`src/rtl/matrix_stream_generator.sv`:
```
// matrix_stream_generator
// Streams one DIM x DIM matrix out of a built-in ROM over a valid/ready
// handshake, either row by row (A operand) or column by column (B operand).
// The ROM is a ramp: word i holds i truncated to DATA_W bits. Matrix m
// occupies words m*DIM*DIM .. m*DIM*DIM+DIM*DIM-1, and element (row, col)
// of a matrix sits at offset row*DIM+col.
module matrix_stream_generator #(
  parameter int DATA_W  = 8,
  parameter int DIM     = 4,
  parameter int NUM_MAT = 6
) (
  input  logic                                             i_clk,
  input  logic                                             i_rst,
  input  logic                                             i_data_request,
  input  logic [((NUM_MAT > 1) ? $clog2(NUM_MAT) : 1)-1:0] i_mat_sel,
  input  logic                                             i_col_major,
  output logic signed [DATA_W-1:0]                         o_dout,
  output logic                                             o_dout_valid,
  input  logic                                             i_dout_ready,
  output logic                                             o_dout_last,
  output logic                                             o_busy,
  output logic                                             o_done,
  output logic                                             o_err
);

  localparam int SEL_W  = (NUM_MAT > 1) ? $clog2(NUM_MAT) : 1;
  localparam int CNT_W  = (DIM > 1) ? $clog2(DIM) : 1;
  localparam int ADDR_W = (NUM_MAT * DIM * DIM > 1) ? $clog2(NUM_MAT * DIM * DIM) : 1;

  localparam logic [CNT_W-1:0]  CNT_MAX   = CNT_W'(DIM - 1);
  localparam logic [CNT_W-1:0]  CNT_ONE   = CNT_W'(1);
  localparam logic [SEL_W:0]    SEL_LIMIT = (SEL_W + 1)'(NUM_MAT);
  localparam logic [ADDR_W-1:0] MAT_SIZE  = ADDR_W'(DIM * DIM);
  localparam logic [ADDR_W-1:0] DIM_A     = ADDR_W'(DIM);
  localparam logic              ONE_ELEM  = (DIM == 1);

  localparam logic [1:0] S_IDLE   = 2'd0;
  localparam logic [1:0] S_STREAM = 2'd1;
  localparam logic [1:0] S_DONE   = 2'd2;

  logic [1:0]        r_state;
  logic [SEL_W-1:0]  r_sel;
  logic              r_col_major;
  logic [CNT_W-1:0]  r_row;
  logic [CNT_W-1:0]  r_col;
  logic [DATA_W-1:0] r_dout;
  logic              r_valid;
  logic              r_last;
  logic              r_busy;
  logic              r_done;
  logic              r_err;

  logic              w_sel_ok;
  logic              w_xfer;
  logic [CNT_W-1:0]  w_row_next;
  logic [CNT_W-1:0]  w_col_next;
  logic              w_last_next;
  logic [ADDR_W-1:0] w_addr;
  logic [DATA_W-1:0] w_rom_data;

  // ROM contents: each word holds its own address.
  function automatic logic [DATA_W-1:0] romWord(input logic [ADDR_W-1:0] addr);
    return DATA_W'(addr);
  endfunction

  assign w_sel_ok    = ({1'b0, i_mat_sel} < SEL_LIMIT);
  assign w_xfer      = r_valid && i_dout_ready;
  assign w_last_next = (w_row_next == CNT_MAX) && (w_col_next == CNT_MAX);
  assign w_rom_data  = romWord(w_addr);

  // Advance the element position: column index fastest in row-major order,
  // row index fastest in column-major order (walking down one column).
  always_comb begin
    w_row_next = r_row;
    w_col_next = r_col;
    if (r_col_major) begin
      if (r_row == CNT_MAX) begin
        w_row_next = '0;
        w_col_next = r_col + CNT_ONE;
      end else begin
        w_row_next = r_row + CNT_ONE;
      end
    end else begin
      if (r_col == CNT_MAX) begin
        w_col_next = '0;
        w_row_next = r_row + CNT_ONE;
      end else begin
        w_col_next = r_col + CNT_ONE;
      end
    end
  end

  // ROM address: element 0 of the requested matrix while idle, otherwise the
  // element that follows the one currently on the output.
  always_comb begin
    w_addr = '0;
    if (r_state == S_IDLE) begin
      w_addr = ADDR_W'(i_mat_sel) * MAT_SIZE;
    end else begin
      w_addr = ADDR_W'(r_sel) * MAT_SIZE + ADDR_W'(w_row_next) * DIM_A + ADDR_W'(w_col_next);
    end
  end

  // Request acceptance, registered ROM read, handshake and completion control.
  always_ff @(posedge i_clk or posedge i_rst) begin
    if (i_rst) begin
      r_state     <= S_IDLE;
      r_sel       <= '0;
      r_col_major <= 1'b0;
      r_row       <= '0;
      r_col       <= '0;
      r_dout      <= '0;
      r_valid     <= 1'b0;
      r_last      <= 1'b0;
      r_busy      <= 1'b0;
      r_done      <= 1'b0;
      r_err       <= 1'b0;
    end else begin
      r_done <= 1'b0;
      r_err  <= 1'b0;
      case (r_state)
        S_IDLE: begin
          if (i_data_request) begin
            if (w_sel_ok) begin
              r_state     <= S_STREAM;
              r_sel       <= i_mat_sel;
              r_col_major <= i_col_major;
              r_row       <= '0;
              r_col       <= '0;
              r_dout      <= w_rom_data;
              r_valid     <= 1'b1;
              r_last      <= ONE_ELEM;
              r_busy      <= 1'b1;
            end else begin
              r_err <= 1'b1;
            end
          end
        end
        S_STREAM: begin
          if (w_xfer) begin
            if (r_last) begin
              r_state <= S_DONE;
              r_valid <= 1'b0;
              r_last  <= 1'b0;
              r_busy  <= 1'b0;
              r_done  <= 1'b1;
              r_row   <= '0;
              r_col   <= '0;
            end else begin
              r_row  <= w_row_next;
              r_col  <= w_col_next;
              r_dout <= w_rom_data;
              r_last <= w_last_next;
            end
          end
        end
        S_DONE: begin
          r_state <= S_IDLE;
        end
        default: begin
          r_state     <= S_IDLE;
          r_sel       <= '0;
          r_col_major <= 1'b0;
          r_row       <= '0;
          r_col       <= '0;
          r_dout      <= '0;
          r_valid     <= 1'b0;
          r_last      <= 1'b0;
          r_busy      <= 1'b0;
          r_done      <= 1'b0;
          r_err       <= 1'b0;
        end
      endcase
    end
  end

  assign o_dout       = r_dout;
  assign o_dout_valid = r_valid;
  assign o_dout_last  = r_last;
  assign o_busy       = r_busy;
  assign o_done       = r_done;
  assign o_err        = r_err;

endmodule
```
`config.mk`:
```
export PLATFORM = asap7
export DESIGN_NAME = matrix_stream_generator
export DESIGN_NICKNAME = d
export VERILOG_FILES = /design/src/rtl/matrix_stream_generator.sv
export SDC_FILE = /design/constraint.sdc
export NUM_CORES = 1
export LEC_CHECK = 0
export BUFFER_PORTS_ARGS = -buffer_cell BUFx2_ASAP7_75t_R
export CELL_PAD_IN_SITES_DETAIL_PLACEMENT = 1
export CELL_PAD_IN_SITES_GLOBAL_PLACEMENT = 1
export CORE_ASPECT_RATIO = 2
export CORE_MARGIN = 1.5
export CORE_UTILIZATION = 48
export CORNER = TC
export DETAILED_ROUTE_END_ITERATION = 12
export PLACE_DENSITY_LB_ADDON = 0.1
export SLEW_MARGIN = 20
export SYNTH_ARGS = -nofsm -noshare
export SYNTH_HDL_FRONTEND = slang
export SYNTH_SLANG_ARGS = --single-unit
export TNS_END_PERCENT = 1
```
`constraint.sdc`:
```
# times in ps, capacitances in fF
create_clock -name i_clk -period 310 [get_ports i_clk]
set_input_delay 62 -clock i_clk [delete_from_list [all_inputs] [get_ports i_clk]]
set_output_delay 62 -clock i_clk [all_outputs]
set_load 2 [all_outputs]
```
==> impl_metrics.json, run 1 <==
{
  "status": "finished, final reports clean",
  "timing.final.crit_share": 0.8282,
  "critPathCaptureType": "register",
  "port_buffers": 19,
  "m2Wirelength_um": 117,
  "max_slew.worst_pin.slew_ps": 179.0,
  "fp.coreArea_um2": 35.25,
  "synth.distinct_cells": 29,
  "finish.utilization": 0.6034,
  "worst_r2r_endpoint": "o_dout[1]",
  "finalSetupViolations": 0,
  "max-clock-path-buffers": 2,
  "vdd_drop_max_v": 0.004413,
  "max_clock_freq_mhz": 3895,
  "routed-wl-m3_um": 211,
  "hp-class": "primary input to register",
  "crit_start": "r_state[0]",
  "setup.worst_path.class": "register to register",
  "intPower_uw": 240.3,
  "clk_pin_slew_worst_paths_ps": 37,
  "grt_max_degree": 22,
  "max-slew-margin-rel": 0.4407,
  "r2r_cells": 4,
  "p_seq_frac": 0.344,
  "synth.cell_area_um2": 17.32,
  "p_switching_uw": 171.3,
  "setup.worst_path.end": "o_dout[1]",
  "clock-root-buffer": "BUFx2_ASAP7_75t_R",
  "skew_ps": 5.042,
  "cell_by_cell_listing_of_the_critical_path": "INVx8 -> OA211x2 -> NOR2x2 -> AO32x2",
  "max_stage_delay_ps": 111,
  "global_route.overflow_total": 0,
  "finalWirelength_um": 358,
  "postSynthRegisterBits": 21,
  "m4RoutedLength_um": 17,
  "reg2reg_setup_slack_ps": 53,
  "seq_area_frac_synth": 0.4596,
  "chipWidth_um": 7.247,
  "postCtsHoldBufs": 0,
  "syn_inst": 120,
  "place_area_um2": 20.85,
  "ctsHtreeMaxLevel": 1,
  "layout.nets": 168,
  "path_depth": 4,
  "drt_pass1_iterations": 4,
  "final_hpwl_from_detailed_placement_um": 291.2,
  "most-common-layout-cells": "22 x BUFx2_ASAP7_75t_R, 21 x DFFASRHQNx1_ASAP7_75t_R, 21 x TIEHIx1_ASAP7_75t_R",
  "post_drt_wl_per_cell_um": 1.620,
  "yosys_warnings": 1,
  "power_leakage_nw": 13.73,
  "drive_gt1_frac": 0.3333,
  "antenna_cells_inserted": 0,
  "drtAntennaViolNets": 0,
  "clk_latency_ps": 48,
  "fin_worst_hold_slack_ps": 26.29,
  "post-route-cell-area_um2": 21.27,
  "crit_buf_inv": 1,
  "netSwitchingFraction": 0.4162,
  "final_hold_viol_count": 0,
  "clock_sinks": 21,
  "syn_to_final_growth_pct": 22.81,
  "drc_errors": 0,
  "vias": 1177,
  "cpLargestDelayFamily": "flip-flops",
  "critical-path-slowest-cell": "DFFASRHQNx1_ASAP7_75t_R",
  "initial_core_util": 0.4913,
  "track_usage": 0.05468,
  "timing.final.crit_period_ps": 256.7,
  "setup_total_negative_slack_ps": 0,
  "cap_viol_max_count": 0,
  "synthesis.area_per_instance_um2": 0.1443,
  "number_of_instances_resized_during_post_cts_repair": 0,
  "arrival_worst_endpoint_ps": 292,
  "post-synth-top-area-fraction": 0.4596,
  "die-area_um2": 83.30,
  "placement_rows": 31,
  "first_pass_grt_wire_length_um": 581,
  "cellPowerDensity_mw_per_mm2": 19350,
  "share_comb_of_total_power": 0.540,
  "power_frac_clock": 0.116,
  "first_iter_violations": 16,
  "dpl.cell_count": 217,
  "ys_top_cells_by_area": "DFFASRHQNx1_ASAP7_75t_R 46%, OAI21x1_ASAP7_75t_R 5.4%, INVx1_ASAP7_75t_R 4.8%",
  "synthDominantAreaCellType": "DFFASRHQNx1_ASAP7_75t_R",
  "r2r_start": "r_state[0]",
  "io-pin-count": 21,
  "slew_viol_final": 0,
  "grt_setup_unrepaired": "false",
  "cp_max_fo": 9,
  "post-cts-setup-buffer-count": 0,
  "critical_path.startpoint_type": "register",
  "gp_routability_congestion": 0.5323,
  "cts_tree": "done",
  "endpoint_required_time_on_the_critical_path_ps": 346,
  "grt_pass1_vias": 1226,
  "cts_made_buffers": 3,
  "finish.cell_count_without_fillers": 221,
  "vias_per_cell": 5.326,
  "leading_cell_type_in_the_layout_fill_and_taps_excluded": "BUFx2_ASAP7_75t_R",
  "chipHeight_um": 11.49,
  "filler_cell_count": 295
}
[synthesized netlist by cell type (all sizes together)]
| cell type | number |
|---|---|
| TIELO | 1 |
| AND4 | 1 |
| AOI21 | 2 |
| OA211 | 5 |
| AND2 | 5 |
| INV | 21 |
| OAI21 | 8 |
| AND5 | 3 |
| XNOR2 | 3 |
| NAND2 | 3 |
| AO21 | 9 |
| AO32 | 2 |
| AND3 | 7 |
| BUF | 5 |
| AO31 | 1 |
| OA21 | 7 |
| AO22 | 5 |
| NOR2 | 7 |
| OR3 | 2 |
| TIEHI | 1 |
| DFFASRHQN | 21 |
| OR2 | 1 |
[layout make-up]
| cell class | count | area [um^2] | area share |
|---|---|---|---|
| Clock buffer | 4 | 0.4228 | 0.01988 |
| Inverter | 21 | 1.035 | 0.04866 |
| Multi-Input combinational cell | 71 | 7.611 | 0.3578 |
| Sequential cell | 21 | 7.961 | 0.3742 |
| Tap cell | 62 | 1.808 | 0.08499 |
| Tie cell | 22 | 0.9623 | 0.04524 |
| Timing Repair Buffer | 20 | 1.473 | 0.06923 |
[worst reg2reg max path, stage delays in order, from the launching register on]
cell	delay [ps]
DFFASRHQNx1_ASAP7_75t_R	111
INVx8_ASAP7_75t_R	22
OA211x2_ASAP7_75t_R	56
NOR2x2_ASAP7_75t_R	22
AO32x2_ASAP7_75t_R	33
[through the flow]
stage	worst slack, ps	power [mW]
finish	53.25	0.4117
global route	47.40	0.4279
CTS	55.43	0.4138
detailed placement	58.21	0.3666
global placement	62.66	0.3610
floorplan	89.02	0.3420
[worst min path at each step]
stage                 start   endpoint  depth (start not counted)
6_report       i_mat_sel[2]      o_err                          2
5_1_grt        i_mat_sel[2]      o_err                          2
3_3_place_gp      o_dout[3]  o_dout[3]                          1
3_5_place_dp      o_dout[2]  o_dout[2]                          1
4_1_cts        i_mat_sel[2]      o_err                          2
2_1_floorplan     o_dout[3]  o_dout[3]                          1
[cell families after synthesis]
kind of cell,share of synthesized area
other,0.005051
DFF,0.4596
buffers and inverters,0.09596
AOI/OAI and AO/OA,0.2559
xor gates and xnor gates,0.02778
and+or+nand+nor,0.1557
[state kept, by name, summed over array words and instances, names as in the netlist]
register	cells
r_row	2
o_done	1
r_sel	3
r_state	2
o_dout_last	1
o_dout	7
r_col	2
r_col_major	1
o_busy	1
o_err	1
[metal layers]
layer / up-vias / global-route usage / part of all wire
M1: 461 / - / -
M2: 651 / 0.09781 / 0.33
M3: 46 / 0.1324 / 0.59
M4: 19 / 0.01443 / 0.047
M5: 0 / 0.01488 / 0.031
M6: 0 / 0 / 0
M7: - / 0 / 0
[power groups by stage]
stage | logic, mW | clock network, mW | registers, mW
floorplan | 0.209 | 0 | 0.133
global placement | 0.219 | 0 | 0.142
detailed placement | 0.222 | 0 | 0.144
CTS | 0.224 | 0.0486 | 0.142
global route | 0.234 | 0.0505 | 0.144
finish | 0.222 | 0.0478 | 0.142
Power figures use the tool's default switching activity.
==> run 2: changes to the inputs <==
CORE_UTILIZATION = 41   (was 48)
clock period = 230 ps   (was 310 ps; I/O delays follow)
==> impl_metrics.json, run 2 (synthesis results as in run 1) <==
{
  "routed.top_layer": "M5",
  "leading_cell_type_in_the_layout_fill_and_taps_excluded": "BUFx2_ASAP7_75t_R",
  "post-cts-setup-buffer-count": 0,
  "dpl.cell_count": 226,
  "drc_errors": 0,
  "chipHeight_um": 12.19,
  "grt_max_degree": 22,
  "vias": 1214,
  "skew_ps": 4.320,
  "m4RoutedLength_um": 12,
  "number_of_instances_resized_during_post_cts_repair": 0,
  "max_stage_delay_ps": 67,
  "cts_tree": "done",
  "final_hold_viol_count": 0,
  "fp.coreArea_um2": 40.42,
  "clock_sinks": 21,
  "routed-wl-m3_um": 212,
  "cell_by_cell_listing_of_the_critical_path": "BUFx6f -> INVx8 -> OA211x2 -> NOR2x2 -> AO32x2",
  "final_hpwl_from_detailed_placement_um": 288.4,
  "post_drt_wl_per_cell_um": 1.506,
  "global_route.overflow_total": 0,
  "grt_setup_unrepaired": "false",
  "io-pin-count": 21,
  "cellPowerDensity_mw_per_mm2": 25290,
  "filler_cell_count": 315,
  "max_slew.worst_pin.slew_ps": 73.99,
  "status": "finished, final reports clean",
  "max-clock-path-buffers": 2,
  "placement_rows": 33,
  "multi_input_comb_area_um2": 7.611,
  "drt_pass1_iterations": 2,
  "grt_pass1_vias": 1242,
  "first_iter_violations": 33,
  "timing.final.crit_share": 0.9784,
  "cts_made_buffers": 3,
  "finalWirelength_um": 348,
  "most-common-layout-cells": "23 x BUFx2_ASAP7_75t_R, 21 x DFFASRHQNx1_ASAP7_75t_R, 21 x TIEHIx1_ASAP7_75t_R",
  "chipWidth_um": 7.596,
  "port_buffers": 19,
  "clk_pin_slew_worst_paths_ps": 36,
  "track_usage": 0.04728,
  "die-area_um2": 92.61,
  "layout.nets": 174,
  "finish.cell_count_without_fillers": 231,
  "timing.final.crit_period_ps": 225.0,
  "clk_latency_ps": 47,
  "hp-class": "primary input to register",
  "syn_to_final_growth_pct": 26.09,
  "arrival_worst_endpoint_ps": 256,
  "power_leakage_nw": 14.58,
  "sequential_cell_area_um2": 7.961,
  "ctsHtreeMaxLevel": 1,
  "critPathCaptureType": "register",
  "max-slew-margin-rel": 0.7688,
  "first_pass_grt_wire_length_um": 575,
  "setup.worst_path.class": "register to register",
  "gp_routability_congestion": 0.5132,
  "clock-root-buffer": "BUFx2_ASAP7_75t_R",
  "antenna_cells_inserted": 0,
  "drtAntennaViolNets": 0,
  "vias_per_cell": 5.255,
  "initial_core_util": 0.4286,
  "endpoint_required_time_on_the_critical_path_ps": 261,
  "slew_viol_final": 0,
  "postCtsHoldBufs": 0,
  "largest_reg_flops": 7,
  "cp_max_fo": 9,
  "finalSetupViolations": 0,
  "critical-path-slowest-cell": "DFFASRHQNx1_ASAP7_75t_R",
  "cap_viol_max_count": 0,
  "max_clock_freq_mhz": 4444,
  "setup_total_negative_slack_ps": 0,
  "m2Wirelength_um": 112,
  "drive_gt1_frac": 0.3576,
  "vdd_drop_max_v": 0.007270,
  "critical_path.startpoint_type": "register"
}
-- run 2: final timing paths --
kind / start / to / depth (start not counted) / slack, ps
worst max-delay path: r_state[0] / o_dout[0] / 5 / 5
worst min-delay path: i_mat_sel[2] / o_err / 2 / 11
worst max register to register: r_state[0] / o_dout[0] / 5 / 5
worst min register to register: o_dout[3] / o_dout[3] / 1 / 54
max in group asynchronous: i_rst / r_sel[2] / 3 / 186
min in group asynchronous: i_rst / o_dout[6] / 3 / 19
-- run 2: power breakdown --
group | internal, mW | total, mW | switching [mW]
registers | 0.145 | 0.174 | 0.0288
clock network | 0.0178 | 0.0500 | 0.0322
logic | 0.160 | 0.329 | 0.169
total | 0.322 | 0.552 | 0.230
-- run 2: worst max-delay path: cells and delay by family (launching register included) --
kind / cells / cell delay [ps]
AOI/OAI and AO/OA: 2 / 80
buffers and inverters: 2 / 38
DFF: 1 / 67
and+or+nand+nor: 1 / 22
-- run 2: layout make-up --
type / count / share of cell area
tie: 22 / 0.04406
inverter: 21 / 0.04740
timing repair buffer: 26 / 0.09413
sequential: 21 / 0.3645
multi-input combinational: 71 / 0.3485
tap: 66 / 0.08812
clock buffer: 4 / 0.01335
-- run 2: stage by stage --
stage | util | worst slack [ps] | cell area, um^2 | power (mW) | hold slack, ps
after floorplan | - | 9.019 | 18.20 | 0.4609 | 47.63
after global placement | 0.5310 | 15.10 | 21.46 | 0.5013 | 56.81
after detailed placement | 0.5310 | 10.53 | 21.46 | 0.5044 | 56.93
after CTS | 0.5382 | 2.027 | 21.75 | 0.5542 | 10.30
after global routing | 0.5404 | 1.589 | 21.84 | 0.5775 | 8.990
final | 0.5404 | 4.976 | 21.84 | 0.5524 | 10.95
-- run 2: layer usage --
metal | global-route usage | vias up
M1 | - | 473
M5 | 0.01264 | 0
M6 | 0 | 0
M3 | 0.1194 | 38
M4 | 0.009735 | 15
M2 | 0.08218 | 688
M7 | 0 | -
